===== src/rtl/micro_pkg.sv =====
// Shared opcode and FSM state encodings for the micro core and its ALU.
// Pure definitions: no logic, no latency, no flow control.
package micro_pkg;

  localparam int unsigned INSTR_W = 8;

  typedef enum logic [3:0] {
    OP_NOP  = 4'h0,
    OP_LDI  = 4'h1,
    OP_LD   = 4'h2,
    OP_ST   = 4'h3,
    OP_IN   = 4'h4,
    OP_OUT  = 4'h5,
    OP_ADD  = 4'h6,
    OP_SUB  = 4'h7,
    OP_AND  = 4'h8,
    OP_XOR  = 4'h9,
    OP_JZ   = 4'hA,
    OP_JMP  = 4'hB,
    OP_HALT = 4'hC
  } opcode_e;

  typedef enum logic [1:0] {
    ST_FETCH = 2'd0,
    ST_EXEC  = 2'd1,
    ST_HALT  = 2'd2
  } state_e;

endpackage


===== src/rtl/micro_if.sv =====
// Program-memory, data-port and status bundle between the core and its environment.
// Wires only; instruction fetch is stalled by dropping run.
interface micro_if
  import micro_pkg::*;
#(
  parameter int ADDR_W = 4,
  parameter int DATA_W = 8
);
  logic               run;
  logic [ADDR_W-1:0]  prog_addr;
  logic [INSTR_W-1:0] prog_data;
  logic [DATA_W-1:0]  in_data;
  logic [DATA_W-1:0]  out_sys;
  logic               out_valid;
  logic [DATA_W-1:0]  out_scratch;
  logic               halted;

  modport master (
    input  run, prog_data, in_data,
    output prog_addr, out_sys, out_valid, out_scratch, halted
  );

  modport slave (
    output run, prog_data, in_data,
    input  prog_addr, out_sys, out_valid, out_scratch, halted
  );
endinterface


===== src/rtl/micro_alu.sv =====
// Combinational ADD/SUB/AND/XOR with zero and carry/borrow flags.
// Zero latency; no flow control.
module micro_alu
  import micro_pkg::*;
#(
  parameter int DATA_W = 8
) (
  input  opcode_e           op_i,
  input  logic [DATA_W-1:0] a_i,
  input  logic [DATA_W-1:0] b_i,
  output logic [DATA_W-1:0] y_o,
  output logic              z_o,
  output logic              c_o
);

  // One extra bit carries the ADD carry-out or the SUB borrow.
  logic [DATA_W:0] wide;

  always_comb begin
    wide = '0;
    case (op_i)
      OP_ADD:  wide = {1'b0, a_i} + {1'b0, b_i};
      OP_SUB:  wide = {1'b0, a_i} - {1'b0, b_i};
      OP_AND:  wide = {1'b0, a_i & b_i};
      OP_XOR:  wide = {1'b0, a_i ^ b_i};
      default: wide = '0;
    endcase
  end

  assign y_o = wide[DATA_W-1:0];
  assign c_o = wide[DATA_W];
  assign z_o = (wide[DATA_W-1:0] == '0);

endmodule


===== src/rtl/micro_core.sv =====
// Two-cycle (FETCH, EXEC) accumulator core with scratch registers and an output port.
// Each instruction takes 2 cycles; run=0 stalls in FETCH, HALT freezes until reset.
module micro_core
  import micro_pkg::*;
#(
  parameter int ADDR_W = 4,
  parameter int DATA_W = 8,
  parameter int NREG   = 8
) (
  input logic      clk,
  input logic      rst,
  micro_if.master  bus
);

  localparam int RIDX_W = (NREG > 1) ? $clog2(NREG) : 1;

  state_e              state_q, state_d;
  logic [ADDR_W-1:0]   pc_q, pc_d;
  logic [INSTR_W-1:0]  ir_q, ir_d;
  logic [DATA_W-1:0]   acc_q, acc_d;
  logic                z_q, z_d;
  logic                c_q, c_d;
  logic [DATA_W-1:0]   regs_q [NREG];
  logic [DATA_W-1:0]   regs_d [NREG];
  logic [DATA_W-1:0]   out_sys_q, out_sys_d;
  logic [DATA_W-1:0]   out_scratch_q, out_scratch_d;
  logic                out_valid_q, out_valid_d;

  opcode_e             op;
  logic [3:0]          k;
  logic [RIDX_W-1:0]   ridx;
  logic [DATA_W-1:0]   rval;
  logic [DATA_W-1:0]   alu_y;
  logic                alu_z;
  logic                alu_c;

  assign op   = opcode_e'(ir_q[7:4]);
  assign k    = ir_q[3:0];
  assign ridx = ir_q[RIDX_W-1:0];
  assign rval = regs_q[ridx];

  micro_alu #(.DATA_W(DATA_W)) u_alu (
    .op_i (op),
    .a_i  (acc_q),
    .b_i  (rval),
    .y_o  (alu_y),
    .z_o  (alu_z),
    .c_o  (alu_c)
  );

  always_comb begin
    state_d       = state_q;
    pc_d          = pc_q;
    ir_d          = ir_q;
    acc_d         = acc_q;
    z_d           = z_q;
    c_d           = c_q;
    regs_d        = regs_q;
    out_sys_d     = out_sys_q;
    out_scratch_d = out_scratch_q;
    out_valid_d   = 1'b0;

    case (state_q)
      ST_FETCH: begin
        if (bus.run) begin
          ir_d    = bus.prog_data;
          state_d = ST_EXEC;
        end
      end
      ST_EXEC: begin
        state_d = ST_FETCH;
        pc_d    = pc_q + ADDR_W'(1);
        case (op)
          OP_LDI: begin
            acc_d = DATA_W'(k);
            z_d   = (k == 4'd0);
          end
          OP_LD: begin
            acc_d = rval;
            z_d   = (rval == '0);
          end
          OP_ST: begin
            regs_d[ridx]  = acc_q;
            out_scratch_d = acc_q;
          end
          OP_IN: begin
            acc_d = bus.in_data;
            z_d   = (bus.in_data == '0);
          end
          OP_OUT: begin
            out_sys_d   = acc_q;
            out_valid_d = 1'b1;
          end
          OP_ADD, OP_SUB: begin
            acc_d = alu_y;
            z_d   = alu_z;
            c_d   = alu_c;
          end
          OP_AND, OP_XOR: begin
            acc_d = alu_y;
            z_d   = alu_z;
          end
          OP_JZ: begin
            if (z_q) pc_d = ADDR_W'(k);
          end
          OP_JMP: pc_d = ADDR_W'(k);
          OP_HALT: begin
            pc_d    = pc_q;
            state_d = ST_HALT;
          end
          default: ;
        endcase
      end
      ST_HALT: ;
      default: state_d = ST_FETCH;
    endcase
  end

  always_ff @(posedge clk or negedge rst) begin
    if (!rst) begin
      state_q       <= ST_FETCH;
      pc_q          <= '0;
      ir_q          <= '0;
      acc_q         <= '0;
      z_q           <= 1'b0;
      c_q           <= 1'b0;
      out_sys_q     <= '0;
      out_scratch_q <= '0;
      out_valid_q   <= 1'b0;
      for (int i = 0; i < NREG; i++) regs_q[i] <= '0;
    end else begin
      state_q       <= state_d;
      pc_q          <= pc_d;
      ir_q          <= ir_d;
      acc_q         <= acc_d;
      z_q           <= z_d;
      c_q           <= c_d;
      out_sys_q     <= out_sys_d;
      out_scratch_q <= out_scratch_d;
      out_valid_q   <= out_valid_d;
      regs_q        <= regs_d;
    end
  end

  assign bus.prog_addr   = pc_q;
  assign bus.out_sys     = out_sys_q;
  assign bus.out_scratch = out_scratch_q;
  assign bus.out_valid   = out_valid_q;
  assign bus.halted      = (state_q == ST_HALT);

endmodule


===== src/flat_wrapper.sv =====
// flat-port wrapper written by rule: the top's interface ports become plain ports
module micro_core_flat import micro_pkg::*;
#(
  parameter int ADDR_W = 4,
  parameter int DATA_W = 8,
  parameter int NREG   = 8
)
  (clk, rst, bus_run, bus_prog_data, bus_in_data, bus_prog_addr, bus_out_sys, bus_out_valid, bus_out_scratch, bus_halted);
  micro_if #(.ADDR_W(ADDR_W), .DATA_W(DATA_W)) bus_i ();
  input logic clk;
  input logic rst;
  input wire logic [$bits(bus_i.run)-1:0] bus_run;
  input wire logic [$bits(bus_i.prog_data)-1:0] bus_prog_data;
  input wire logic [$bits(bus_i.in_data)-1:0] bus_in_data;
  output wire logic [$bits(bus_i.prog_addr)-1:0] bus_prog_addr;
  output wire logic [$bits(bus_i.out_sys)-1:0] bus_out_sys;
  output wire logic [$bits(bus_i.out_valid)-1:0] bus_out_valid;
  output wire logic [$bits(bus_i.out_scratch)-1:0] bus_out_scratch;
  output wire logic [$bits(bus_i.halted)-1:0] bus_halted;
  assign bus_i.run = bus_run;
  assign bus_i.prog_data = bus_prog_data;
  assign bus_i.in_data = bus_in_data;
  assign bus_prog_addr = bus_i.prog_addr;
  assign bus_out_sys = bus_i.out_sys;
  assign bus_out_valid = bus_i.out_valid;
  assign bus_out_scratch = bus_i.out_scratch;
  assign bus_halted = bus_i.halted;
  micro_core #(.ADDR_W(ADDR_W), .DATA_W(DATA_W), .NREG(NREG)) u_core (.clk(clk), .rst(rst), .bus(bus_i));
endmodule

===== config.mk =====
export PLATFORM = asap7
export DESIGN_NAME = micro_core_flat
export DESIGN_NICKNAME = d
export VERILOG_FILES = /design/src/rtl/micro_pkg.sv /design/src/rtl/micro_if.sv /design/src/rtl/micro_alu.sv /design/src/rtl/micro_core.sv /design/src/flat_wrapper.sv
export SDC_FILE = /design/constraint.sdc
export NUM_CORES = 1
export LEC_CHECK = 0
export BUFFER_PORTS_ARGS = -buffer_cell BUFx4_ASAP7_75t_R
export CAP_MARGIN = 20
export CORE_AREA = 1 1 15.8 16
export CORNER = BC
export DETAILED_ROUTE_END_ITERATION = 7
export DIE_AREA = 0 0 16.8 17
export HOLD_SLACK_MARGIN = 12.0
export REMOVE_ABC_BUFFERS = 1
export SETUP_SLACK_MARGIN = 10.0
export SYNTH_ARGS = -nofsm -noshare
export SYNTH_HDL_FRONTEND = slang
export SYNTH_SLANG_ARGS = --single-unit

===== constraint.sdc =====
# times in ps, capacitances in fF
create_clock -name clk -period 875 [get_ports clk]
set_input_delay 87.5 -clock clk [delete_from_list [all_inputs] [get_ports clk]]
set_output_delay 87.5 -clock clk [all_outputs]
set_load 3 [all_outputs]

### Word level (Yosys, flattened, before mapping)

Index checks and enable logic that the tools add are counted.

* add/sub/neg operators: 3
* magnitude comparators: 2
* eq/ne operators: 15
* multiplexer cells: 16
* bitwise gates (word level): 5
* reductions and logical operators: 14

Operator list (count)
* $bwmux W64: 1
* $pmux W8 S4: 2
* $bmux W8 S3: 1
* $demux W8 S3: 1
* $logic_not A8 Y1: 3
* $mux W8: 3
* $eq A4 B4 Y1 const B: 5
* $eq A4 B3 Y1 const B: 4
* $pmux W4 S3: 1
* $reduce_and A2 Y1: 6
* $add A8 B8 Y8: 1
* $and A8 B8 Y8: 1
* $eq A4 B2 Y1 const B: 2
* $sub A8 B8 Y8: 1
* $xor A8 B8 Y8: 1
* $pmux W2 S3: 1
* $add A4 B1 Y4 const B: 1
* $eq A4 B1 Y1 const B: 1
* $ge A4 B4 Y1 const B: 1
* $logic_not A4 Y1: 1
* $lt A4 B1 Y1 const B: 1
* $mux W2: 2
* $mux W4: 1
* $not A3 Y4: 1
* other kinds (10): 12

* register bits: 104
* input bits: 19
* output and inout bits: 22
* word-level logic and storage cells: 71

### Longest topological paths before layout

Gate-level depths: netlist (run 1).

* depth in word-level cells: 8
* mapped depth: 18
* depth with buffers taken out: 16

### Cells and area by module

From an unflattened synthesis (run 1), not the netlist that was laid out.

* cells, all modules: 684
* area total of the unflattened synthesis: 95.922 µm²

By module, submodules not included
* micro_core: times used 1, cells each 552, area each 81.502 µm², seq. area each 39.424 µm²
* micro_alu: times used 1, cells each 132, area each 14.420 µm², seq. area each 0.000 µm²

### Worst setup path after synthesis (run 1)

No wires, ideal clock.

* kind: flip-flop to flip-flop
* start: reg u_core.ir_q[2]
* end: reg u_core.z_q
* library setup time: 15.5 ps
* data arrival time: 407.3 ps
* data required time: 859.5 ps
* slack: 452.2 ps
* cell stages (with the launch flop): 19
* path buffers: 2
* period minus slack after synthesis: 422.8 ps
* cell sequence: DFFASRHQNx1 BUFx3 INVx2 OA211x2 OR3x1 AND2x2 XNOR2x2 FAx1 BUFx2 INVx1 AO221x1 AND4x1 MAJx2 AO221x1 OA21x2 XNOR2x2 AO221x1 OR4x1 AOI22x1

* word-level cells in the longest chain between the ends: 8
* elaborated cells between the ends (all ways): 13
* those cells by class: add/sub: 2; mux: 5; bitwise: 3; reduce/logical: 3

RTL lines
* start, declared: line micro_core.sv:19 `logic [INSTR_W-1:0] ir_q, ir_d;`
* start signal, assigned: line micro_core.sv:134 `ir_q <= ir_d;`
* $not A3 Y4 (not written as such): line micro_core.sv:40 `assign rval = regs_q[ridx];`
* $bmux W8 S3: line micro_core.sv:40
* $mux W8 (not written as such) (2 in series): line micro_core.sv:40
* $sub A8 B8 Y8, or another cell as far along: line micro_alu.sv:23 `OP_SUB: wide = {1'b0, a_i} - {1'b0, b_i};`
* $pmux W8 S4: line micro_alu.sv:21 `case (op_i)`
* $logic_not A8 Y1: line micro_alu.sv:32 `assign z_o = (wide[DATA_W-1:0] == '0);`
* $pmux W1 S4 *: line micro_core.sv:73 `case (op)`
* end signal, assigned: line micro_core.sv:136 `z_q <= z_d;`
* end, declared: line micro_core.sv:21 `logic z_q, z_d;`

Mark *: on every way between the ends. The rest lies on a longest branch, timed or not. The select of a mux whose other input is x is not followed.
A chain may end at the register's enable or synchronous reset.

### Worst setup path in the final report (run 1)

* start: reg u_core.ir_q[0]
* end: reg u_core.z_q

The elaborated chain is that of the path after synthesis.

==> results.txt, run 1 <==
The maximum fanout along the worst path was 60; the number of top-level pins was 41. Final critical-path setup slack: 315 ps. The critical path's slowest cell was INVx1. Buffers inserted during clock tree synthesis total 9. In this run the core area contains 55 standard-cell rows. The die covers 286 µm². The time the worst path needs with I/O delays and setup is 560 ps, and the number of distinct library cell variants in the gate-level netlist after synthesis is 45. Dividing total power by cell area gives a power density of 10900 mW/mm². The worst setup path is captured at a flip-flop.

The overall power consumption is 1.16 mW. The worst hold path belongs to the class flip-flop to flip-flop. Clock latency on the worst-skew pair, taken at its later pin, is 52 ps. In the final routing, the length of wire on M2 measures 876 µm.

The run finished with clean final reports. The critical path contains buffers and inverters numbering 3 combined. The register clock-pin slew on the reported worst setup and hold paths is 23 ps, and the number of nets in the final layout is 837.

The number of violations of the max-capacitance limit is 0. CTS built an H-tree with a depth of 3. Sequential cells were found to cover 40.8% of the synthesized design area.

Global routing used 8.80% of the available tracks. For this run, the slowest stage of the critical path takes 92 ps. The share of synthesized area in the top cell type comes to 40.8%. The iteration count of the initial detailed-routing pass was 4; the worst slew slack as a fraction of its limit was 23.0%. For the number of setup buffers added after CTS, the log shows 0. The startpoint of the worst-slack reg-to-reg timing path is u_core.ir_q[0]. Detailed routing placed a total of 1030 µm of wire on M3. The remaining antenna violation count was 0; the transition time of the tightest slew-check pin was 246 ps.

The worst path uses 64.0% of the clock period. Category of cells accounting for the largest share of critical-path delay: compound AO/OA/AOI/OAI gates. The layout cell share with drive strength beyond 1 works out to 29.9%.

The cell sitting at the root of the clock tree is a BUFx4. Setup repair after global routing left no endpoint under its margin. After clock tree synthesis, the repair step resized 0 gates.

CTS saw 104 sinks. In this design, the critical path's most frequently occurring cell is AO221x1. From left edge to right edge, the die measures 16.8 µm.

The critical path is of the flip-flop to flip-flop type. The final total negative setup slack was 0 ps. After detailed routing, the average wire length per cell comes to 2.24 µm.

Entering global routing, the biggest net connects 105 pins. TritonCTS built the clock tree. The tools report the area taken by multi-input logic gates as 50.2 µm². The area growth from synthesis to final layout is 10.5%. The global placer's final weighted congestion was 0.608.

For the count of pins over their slew limit, the log shows 0. Summed over all layers, the routed wires come to 2090 µm. Count of yosys warnings during synthesis: 1. Setup violations remaining at the end of the flow were counted as 0. The first global-routing pass estimated 3220 µm of wire. A synthesized cell averages 0.136 µm².

The total via count in the routed design came out at 6942. The tools report the leakage power total as 55.5 nW. Sorting the synthesized cells by area gives the leading types as DFFASRHQNx1 (41%), NAND2x1 (10%), OA21x2 (10%).

The kind of start point of the critical path was a flip-flop. Using the TritonRoute via totals, the vias-per-cell ratio works out to 7.45. The tools report the M4 layer wire length in the routed design as 127 µm. Area of the core region: 219 µm². The launch point of the critical path was u_core.ir_q[0].

The count of port buffers added during placement works out to 40. The synthesized netlist occupies a cell area of 96.7 µm². The number of hold-repair buffers added at the cts stage is 0. For the antenna diode instance count, the log shows 0. Traced cell by cell, the critical path runs through BUFx3, INVx1, AOI21x1, AO22x1, OA21x2, XNOR2x2, FAx1, INVx1, AO221x1, AND4x1, MAJx2, AO221x1, OA21x2, XNOR2x2, AO221x1, OR4x1, AOI22x1.

After synthesis the netlist holds a flip-flop and latch count of 104. The total overflow left after global routing is 0. Of all flip-flops after synthesis, the portion carrying an async set or reset was 100%. The sum of net half-perimeters after detailed placement is 1450 µm, and the number of hold-slack violations in the final timing report is 0.

The tools report the start point of the worst hold path as u_core.z_q. The die is 17 µm tall. At the placement stage, the worst setup path has a slack of 329 ps. The top flip-flop cell by instance count after synthesis was DFFASRHQNx1. The layout filler cell count is 1159. The number of global-route vias before repair was 6063. At the worst endpoint, the required time is 911 ps. The number of buffers between clock root and the deepest sink was 2; the achievable clock frequency was 1790 MHz. The logs give 0 for the number of DRC violations after detailed routing and 39.4 µm² for the area used by sequential logic in the layout.

The detailed router finished its first iteration with 198 violations. Once the floorplan was initialized, standard cells occupied 44.2% of the core. Library cell occupying the most area in the post-synthesis netlist: DFFASRHQNx1.

Data arrives at the worst endpoint at 596 ps. The worst-case IR drop observed on VDD is 2.71 mV. For the instance count of the mapped netlist, the log shows 711. Between clock sinks in the finished design, the worst skew comes to 5.00 ps.
-- metal layers --
layer  GRT usage [%]  up-vias  share of wire [%]
M1                 -     2564                  -
M6                 0        2                  0
M2              21.4     3979                 42
M5              2.16        2                2.2
M4              1.28       40                6.1
M7                 0        -              0.048
M3              18.0      355                 50
-- where the power goes --
part / internal, mW / switching [mW]
Sequential: 0.260 / 0.0723
Combinational: 0.375 / 0.343
Clock: 0.0453 / 0.0640
-- cells by family (layout without fill, tap and decap cells) --
kind of cell	Yosys count	after routing	synth area share [%]
AOI/OAI and AO/OA	236	236	27.1
xor gates and xnor gates	18	18	3.01
adders and majority gates	2	2	0.347
DFF	104	104	40.8
other	1	104	0.0452
and+or+nand+nor	228	228	21.5
buffers and inverters	122	130	7.26
-- flip-flops by register name, summed over array words and instances (netlist names) --
register                flops
u_core.regs_q              64
u_core.bus.out_sys          8
u_core.bus.out_scratch      8
u_core.z_q                  1
u_core.bus.prog_addr        4
u_core.state_q              2
u_core.ir_q                 8
u_core.bus.out_valid        1
u_core.acc_q                8
-- final cells by class --
class / instances / share of cell area [%]
inverter: 73 / 3.02
tap: 110 / 3.00
timing repair buffer: 41 / 3.90
tie: 104 / 4.26
multi-input combinational: 484 / 47.0
sequential: 104 / 36.9
clock inverter: 4 / 0.559
clock buffer: 12 / 1.36
-- placed cells by master, fill, tap and decap left out, types with 3 or more instances in the layout --
master | netlist | final
AND2x2 | 17 | 17
AND3x1 | 21 | 21
AND4x1 | 7 | 7
AO21x1 | 51 | 51
AO221x1 | 15 | 15
AO222x2 | 4 | 4
AO22x1 | 4 | 4
AO31x2 | 3 | 3
AO32x1 | 5 | 5
AOI21x1 | 5 | 5
AOI22x1 | 5 | 5
BUFx4 | 0 | 49
DFFASRHQNx1 | 104 | 104
INVx1 | 71 | 71
NAND2x1 | 116 | 116
NOR2x1 | 18 | 18
NOR3x1 | 3 | 3
OA211x2 | 34 | 34
OA21x2 | 99 | 99
OAI21x1 | 5 | 5
OR2x2 | 3 | 3
OR3x1 | 21 | 21
OR4x1 | 11 | 11
OR5x1 | 5 | 5
TIEHIx1 | 1 | 104
XNOR2x2 | 13 | 13
XOR2x2 | 3 | 3
-- synth_stat cells (3+ instances only) --
cell type	number
AO31x2	3
OR5x1	5
XOR2x2	3
OA21x2	99
AO32x1	5
NOR3x1	3
INVx1	71
BUFx3	8
BUFx2	39
OR2x2	3
AND3x1	21
AO21x1	51
OR3x1	21
XNOR2x2	13
AO222x2	4
AND2x2	17
AOI22x1	5
DFFASRHQNx1	104
AO22x1	4
OR4x1	11
AO221x1	15
AND4x1	7
OA211x2	34
OAI21x1	5
NOR2x1	18
NAND2x1	116
AOI21x1	5
-- worst paths after layout --
check / endpoint / slack, ps / cells past startpoint
max in group asynchronous: u_core.regs_q[60] / 746 / 1
worst min register to register: u_core.z_q / 42 / 1
worst max register to register: u_core.z_q / 315 / 17
min in group asynchronous: u_core.state_q[0] / 56 / 1
worst min-delay path: u_core.z_q / 42 / 1
worst max-delay path: u_core.z_q / 315 / 17
-- per-stage QoR --
step	std cells	hold WS (ps)	cell area, µm²	utilization [%]
after floorplan	765	36.2	97.4	-
after global placement	916	42.9	105	47.9
after detailed placement	916	42.8	105	47.9
after CTS	932	43.0	107	48.8
after global routing	932	44.2	107	48.8
final	932	42.0	107	48.8
Note: power is estimated with default switching activity, not from simulation.
==> run 2: changes to the inputs <==
--- a/config.mk
+++ b/config.mk
@@ -12,6 +12,7 @@
 export DETAILED_ROUTE_END_ITERATION = 7
 export DIE_AREA = 0 0 16.8 17
 export HOLD_SLACK_MARGIN = 12.0
+export PLACE_DENSITY = 0.66
 export REMOVE_ABC_BUFFERS = 1
 export SETUP_SLACK_MARGIN = 10.0
 export SYNTH_ARGS = -nofsm -noshare
==> constraint.sdc (replaced) <==
# times in ps, capacitances in fF
create_clock -name clk -period 472 [get_ports clk]
set_input_delay 47.2 -clock clk [delete_from_list [all_inputs] [get_ports clk]]
set_output_delay 47.2 -clock clk [all_outputs]
set_load 3 [all_outputs]
==> results.txt, run 2 (synthesis results as in run 1) <==
The flow ran to the end, and the final reports show no timing, DRC or antenna violations. The chip width came out at 16.8 µm (unchanged). The time the worst path needs with I/O delays and setup is 448 ps (was 560 ps). The iteration count of the initial detailed-routing pass came out at 4 (unchanged). Register with the highest flop count: u_core.regs_q (unchanged).

The overall power consumption was 2.19 mW (was 1.16 mW); the die outline area was 286 µm² (unchanged). The area of all placed cells without fillers was 109 µm² (was 107 µm²). The number of buffers between clock root and the deepest sink is 2 (unchanged). Count of port buffers added during placement: 40 (unchanged).

Layout cell share with drive strength beyond 1: 31.6% (was 29.9%). The worst reg2reg path depth is 18 (was 17), and the M4 layer wire length in the routed design is 154 µm (was 127 µm). The tools report the remaining antenna violation count as 0 (unchanged). The kind of start point of the critical path was a flip-flop (unchanged).

Via count normalized by instance count: 7.44 (was 7.45). The transition time of the tightest slew-check pin was 277 ps (was 246 ps); the leakage power total was 57.3 nW (was 55.5 nW). Starting DRC count in detailed routing: 242 (was 198). The global route total overflow was 0 (unchanged).

The clock network latency to the later pin of the worst-skew pair was 51 ps (was 52 ps); the data required time of the critical path was 508 ps (was 911 ps). The run gives 24.0 ps (was 315 ps) as the final critical-path setup slack. The achievable clock frequency is 2230 MHz (was 1790 MHz). The worst supply voltage drop on vdd came out at 4.76 mV (was 2.71 mV). The startpoint of the worst-slack reg-to-reg timing path was u_core.ir_q[0] (unchanged). The register clock-pin slew on the reported worst setup and hold paths was 25 ps (was 23 ps); the global placer's final weighted congestion was 0.626 (was 0.608).

The wire length on M3 is 1040 µm (was 1030 µm), and the maximum number of pins on one net before global-route repair is 105 (unchanged). The tools report the post-cts resize count as 0 (unchanged). The tools report the number of cell rows as 55 (unchanged). The layout filler cell count is 1106 (was 1159). The kind of critical path is flip-flop to flip-flop (unchanged).

The number of global-route vias before repair was 6246 (was 6063). The count of pins over their slew limit is 0 (unchanged), and the number of failing setup endpoints in the final timing report is 0 (unchanged). The flip-flop count of the largest register, all copies and words added was 64 (unchanged); the first-pass GRT wire length was 3200 µm (was 3220 µm). The area growth from synthesis to final layout is 12.4% (was 10.5%), and the number of top-level pins is 41 (unchanged). The area taken by multi-input logic gates is 50.2 µm² (unchanged). Most common library cell in the layout ignoring fill and taps: NAND2x1 (unchanged). The capturing element type of the critical path was a flip-flop (unchanged).

The global router's overall resource usage came out at 8.64% (was 8.80%). TritonCTS built the clock tree. The worst setup timing slack at the placement stage is 38.0 ps (was 329 ps). The worst slew slack as a fraction of its limit is 13.4% (was 23.0%).

The reg-to-reg endpoint is u_core.z_q (unchanged). The number of DRC violations after detailed routing was 0 (unchanged); the data arrival time of the critical path was 484 ps (was 596 ps). The total number of clock tree sinks is 104 (unchanged). The initial standard-cell utilization of the core was 44.2% (unchanged); the worst-case hold slack was 11.4 ps (was 42.0 ps). The final worst-path cycle share is 94.9% (was 64.0%). The maximum fanout along the worst path came out at 43 (was 60). The path type of the worst min-delay path is input port to asynchronous set/reset pin (was flip-flop to flip-flop).

The total length of routed wires was 2050 µm (was 2090 µm). For the sum of net half-perimeters after detailed placement, the log shows 1490 µm (was 1450 µm). The chip height came out at 17 µm (unchanged). For the number of nets in the final layout, the log shows 857 (was 837). For the setup slack of the most critical reg-to-reg path, the log shows 24 ps (was 315 ps). The cell area power density is 20100 mW/mm² (was 10900 mW/mm²), and the number of clock buffers inserted by TritonCTS is 9 (unchanged).

The area of the core region was 219 µm² (unchanged). Number of levels in the clock H-tree: 3 (unchanged). Setup repair after global routing left no endpoint under its margin.

The run gives 106 µm² (was 105 µm²) as the cell area reported after detailed placement. The total via count in the routed design is 7081 (was 6942), and the number of violations of the max-capacitance limit is 0 (unchanged). The area used by sequential logic in the layout was 39.4 µm² (unchanged); the number of hold-slack violations in the final timing report was 0 (unchanged). The routed wirelength normalized by instance count was 2.16 µm (was 2.24 µm). The M2 layer wirelength in the final routing was 810 µm (was 876 µm); the final setup skew was 4.76 ps (was 5.00 ps). The antenna diode instance count is 0 (unchanged). Most used cells in the layout excluding fill and tap cells: NAND2x1 (116), DFFASRHQNx1 (104), TIEHIx1 (104) (unchanged). Clock root buffer: BUFx4 (unchanged).
## run 2: power by group
group / total [mW] / internal [mW] / switching [mW]
sequential: 0.607 / 0.482 / 0.125
combinational: 1.36 / 0.710 / 0.651
clock: 0.220 / 0.106 / 0.114
total: 2.19 / 1.30 / 0.889
## run 2: area by class of cell
cell class,count,area share [%]
Timing Repair Buffer,61,5.46
Clock inverter,2,0.188
Multi-Input combinational cell,484,46.2
Inverter,73,2.96
Tie cell,104,4.19
Sequential cell,104,36.3
Clock buffer,14,1.76
Tap cell,110,2.95
## run 2: critical path, stage by stage, from the launching register on
cell	delay (ps)
DFFASRHQNx1	46
BUFx6f	25
BUFx6f	29
AND2x2	20
AOI21x1	11
AO22x1	23
OA21x2	18
XNOR2x2	23
FAx1	23
INVx1	14
AO221x1	22
AND4x1	24
MAJx2	20
AO221x1	18
OA21x2	17
XNOR2x2	24
AO221x1	22
OR4x1	26
AOI22x1	10
## run 2: how the worst max path moves through the flow
stage / from / to / slack [ps] / cells past startpoint
2_1_floorplan: u_core.ir_q[0] / u_core.z_q / -133 / 16
3_3_place_gp: u_core.ir_q[0] / u_core.z_q / 40 / 18
3_5_place_dp: u_core.ir_q[0] / u_core.z_q / 38 / 18
4_1_cts: u_core.ir_q[0] / u_core.z_q / 34 / 18
5_1_grt: u_core.ir_q[0] / u_core.z_q / 17 / 18
6_report: u_core.ir_q[0] / u_core.z_q / 24 / 18
## run 2: through the flow
stage          cells  utilization, %  TNS [ps]
2_1_floorplan    765               -      -573
3_3_place_gp     929            48.5         0
3_5_place_dp     929            48.5         0
4_1_cts          951            49.6         0
5_1_grt          952            49.7         0
6_report         952            49.7         0
## run 2: routing by layer
layer  vias to the layer above  GRT usage (%)  share of wire (%)
M7                           -              0                  0
M5                           0           2.23                2.5
M4                          46           1.53                7.5
M1                        2604              -                  -
M6                           0              0                  0
M2                        4054           20.6                 39
M3                         377           17.8                 50
## run 2: what timing repair did
action / in CTS / in global routing
endpoints found under the hold margin: 6 / 1
hold buffers: 6 / 1
setup buffers: 0 / 0
==> run 3: changes to the inputs <==
--- a/config.mk
+++ b/config.mk
@@ -7,14 +7,17 @@
 export LEC_CHECK = 0
 export BUFFER_PORTS_ARGS = -buffer_cell BUFx4_ASAP7_75t_R
 export CAP_MARGIN = 20
-export CORE_AREA = 1 1 15.8 16
+export CORE_AREA = 1 1 15.7 15.9
 export CORNER = BC
+export CTS_CLUSTER_DIAMETER = 30
 export DETAILED_ROUTE_END_ITERATION = 7
-export DIE_AREA = 0 0 16.8 17
+export DIE_AREA = 0 0 16.7 16.9
 export HOLD_SLACK_MARGIN = 12.0
 export PLACE_DENSITY = 0.66
 export REMOVE_ABC_BUFFERS = 1
 export SETUP_SLACK_MARGIN = 10.0
 export SYNTH_ARGS = -nofsm -noshare
 export SYNTH_HDL_FRONTEND = slang
+export SYNTH_HIERARCHICAL = 1
+export SYNTH_MINIMUM_KEEP_SIZE = 0
 export SYNTH_SLANG_ARGS = --single-unit
==> results.txt, run 3 <==
The number of top-level pins is 41 (unchanged), and the clock network latency to the later pin of the worst-skew pair is 53 ps (was 51 ps). The layout cell share with drive strength beyond 1 works out to 33.0% (was 31.6%). The iteration count of the initial detailed-routing pass came out at 4 (unchanged). The total number of clock tree sinks was 104 (unchanged); the count of port buffers added during placement was 40 (unchanged). The post-synth design cell area came out at 94.9 µm² (was 96.7 µm²). For the number of clock buffers inserted by TritonCTS, the log shows 9 (unchanged). For the sequential share of power, the log shows 27.4% (was 27.7%). The tools report the worst-case hold slack as 12.0 ps (was 11.4 ps). Launch point of the critical path: u_core/ir_q[0] (was u_core.ir_q[0]). The final setup skew came out at 5.85 ps (was 4.76 ps). The startpoint of the worst-slack reg-to-reg timing path is u_core/ir_q[0] (was u_core.ir_q[0]). The via count normalized by instance count was 7.24 (was 7.44); the register clock-pin slew on the reported worst setup and hold paths was 27 ps (was 25 ps). The global router's overall resource usage came out at 8.51% (was 8.64%). The routed wirelength normalized by instance count was 2.14 µm (was 2.16 µm); the number of violations of the max-capacitance limit was 0 (unchanged). The clock group share of total power is 9.3% (was 10.1%). The critical path's slowest cell was DFFASRHQNx1 (unchanged).

The logs give 0 (unchanged) for the antenna diode instance count and 18.3 ps (was 24.0 ps) for the final critical-path setup slack. The final worst-path cycle share came out at 96.1% (was 94.9%). For the data arrival time of the critical path, the log shows 492 ps (was 484 ps). The final total negative setup slack is 0 ps (unchanged), and the combinational share of power is 63.3% (was 62.2%). The area used by sequential logic in the layout is 39.4 µm² (unchanged). Setup repair after global routing left no endpoint under its margin. The flow ran to the end, and the final reports show no timing, DRC or antenna violations.

The cell area power density was 20300 mW/mm² (was 20100 mW/mm²); the number of DRC violations after detailed routing was 0 (unchanged). For the achievable clock frequency, the log shows 2200 MHz (was 2230 MHz). The flip-flop count of the largest register, all copies and words added was 64 (unchanged); the maximum fanout along the worst path was 8 (was 43). The kind of start point of the critical path is a flip-flop (unchanged). The total via count in the routed design was 6709 (was 7081); the chip width was 16.7 µm (was 16.8 µm). The run gives 927 (was 952) as the number of non-filler instances in the completed layout. The cell count after placement was 897 (was 929). For the number of hold-slack violations in the final timing report, the log shows 0 (unchanged). The sum of net half-perimeters after detailed placement is 1400 µm (was 1490 µm), and the leakage power total is 55.1 nW (was 57.3 nW). The register with the highest flop count is u_core/regs_q (was u_core.regs_q). The power spent charging and discharging nets was 0.892 mW (was 0.889 mW). The tools report the post-layout utilization of the core as 50.2% (was 49.7%). Most used cells in the layout excluding fill and tap cells: DFFASRHQNx1 (104), TIEHIx1 (104), NAND2x1 (95) (was NAND2x1 (116), DFFASRHQNx1 (104), TIEHIx1 (104)). The mean area per synthesized cell is 0.141 µm² (was 0.136 µm²), and the instance count of the mapped netlist is 675 (was 711). The kind of critical path was flip-flop to flip-flop (unchanged). The data required time of the critical path is 511 ps (was 508 ps), and the number of global-route vias before repair is 6012 (was 6246).

The area of the core region came out at 213 µm² (was 219 µm²). The transition time of the tightest slew-check pin is 276 ps (was 277 ps). Stage delay of the slowest cell on the critical path: 59 ps (was 46 ps). The fraction of power spent switching nets was 41.1% (was 40.7%). The number of failing setup endpoints in the final timing report is 0 (unchanged), and the time the worst path needs with I/O delays and setup is 454 ps (was 448 ps). The die outline area came out at 282 µm² (was 286 µm²).

TritonCTS built the clock tree. The run gives 0.585 (was 0.626) as the global placer's final weighted congestion. The clock root buffer is BUFx4 (unchanged). The tools report the global route total overflow as 0 (unchanged). The count of pins over their slew limit is 0 (unchanged), and the area growth from synthesis to final layout is 12.8% (was 12.4%).

The maximum number of pins on one net before global-route repair is 105 (unchanged), and the internal power contribution is 1.28 mW (was 1.30 mW). The logs give 54 (was 55) for the number of cell rows and 3110 µm (was 3200 µm) for the first-pass GRT wire length. The count of yosys warnings during synthesis was 34 (was 1); the number of nets in the final layout was 835 (was 857).

The total length of routed wires was 1980 µm (was 2050 µm); the worst supply voltage drop on vdd was 6.70 mV (was 4.76 mV). The logs give 2 (unchanged) for the number of buffers between clock root and the deepest sink and 0 (unchanged) for the remaining antenna violation count. The chip height is 16.9 µm (was 17 µm), and the worst slew slack as a fraction of its limit is 13.9% (was 13.4%). For the number of levels in the clock H-tree, the log shows 3 (unchanged). The logs give 189 (was 242) for the starting DRC count in detailed routing and 44.5% (was 44.2%) for the initial standard-cell utilization of the core.

The capturing element type of the critical path was a flip-flop (unchanged). Cells traversed along the worst timing path: BUFx3, NAND2x1, OA211x2, OR3x1, OA21x2, INVx1, XNOR2x2, FAx1, FAx1, XOR2x2, XNOR2x2, AO221x1, OR4x1, OR3x1, NOR3x2, INVx1, AOI21x1, AOI22x1, OAI21x1 (was BUFx6f, BUFx6f, AND2x2, AOI21x1, AO22x1, OA21x2, XNOR2x2, FAx1, INVx1, AO221x1, AND4x1, MAJx2, AO221x1, OA21x2, XNOR2x2, AO221x1, OR4x1, AOI22x1). Area taken by multi-input logic gates: 48.0 µm² (was 50.2 µm²).

The path type of the worst min-delay path is input port to asynchronous set/reset pin (unchanged). For the worst setup timing slack at the placement stage, the log shows 21.9 ps (was 38.0 ps). The tools report the layout filler cell count as 1078 (was 1106).
-- run 3: metal layers --
layer  track usage (%)  up-vias  routed length, µm  part of all wire (%)
M7                   0        -                  0                     0
M6                   0        0                  3                  0.15
M5                2.46        2                 57                   2.9
M4                1.37       54                161                   8.1
M3                17.1      414                981                    49
M2                20.6     3778                780                    39
M1                   -     2461                  -                     -
-- run 3: power by group through the flow --
stage | clock network [mW] | logic, mW | registers [mW]
after detailed placement | 0 | 1.35 | 0.605
after global placement | 0 | 1.34 | 0.604
after floorplan | 0 | 1.13 | 0.606
after CTS | 0.204 | 1.36 | 0.595
after global routing | 0.213 | 1.42 | 0.603
final | 0.202 | 1.37 | 0.595
-- run 3: critical path, delay by kind of cell, from the launching register on --
kind / cells / cell delay, ps
adders and majority gates: 2 / 57
DFF: 1 / 59
buffers and inverters: 3 / 44
and+or+nand+nor: 5 / 93
AOI/OAI and AO/OA: 6 / 104
xor gates and xnor gates: 3 / 83
-- run 3: worst paths after layout --
| kind | cells past startpoint | to | slack (ps) |
|---|---|---|---|
| max | 19 | u_core/z_q | 18 |
| min | 1 | u_core/regs_q[18] | 12 |
| max reg2reg | 19 | u_core/z_q | 18 |
| min reg2reg | 2 | u_core/regs_q[12] | 48 |
| max in group asynchronous | 1 | u_core/acc_q[3] | 373 |
| min in group clk | 3 | u_core/ir_q[7] | 22 |
-- run 3: area by class of cell --
cell class	count	share of cell area, %
inverter	73	3.16
clock buffer	10	1.08
tie	104	4.25
clock inverter	6	0.981
sequential	104	36.8
multi-input combinational	455	44.8
timing repair buffer	67	5.97
tap	108	2.94
-- run 3: timing repair --
item                       4_1_cts  5_1_grt
hold buffers                     8        0
gates resized for setup          0        6
hold endpoints to repair         8        0
setup endpoints to repair        0        1
setup buffers                    0        5
-- run 3: through the flow --
step / instance area (µm²) / power [mW]
3_3_place_gp: 104 / 1.95
6_report: 107 / 2.17
4_1_cts: 106 / 2.16
3_5_place_dp: 104 / 1.96
2_1_floorplan: 95.2 / 1.74
5_1_grt: 107 / 2.24
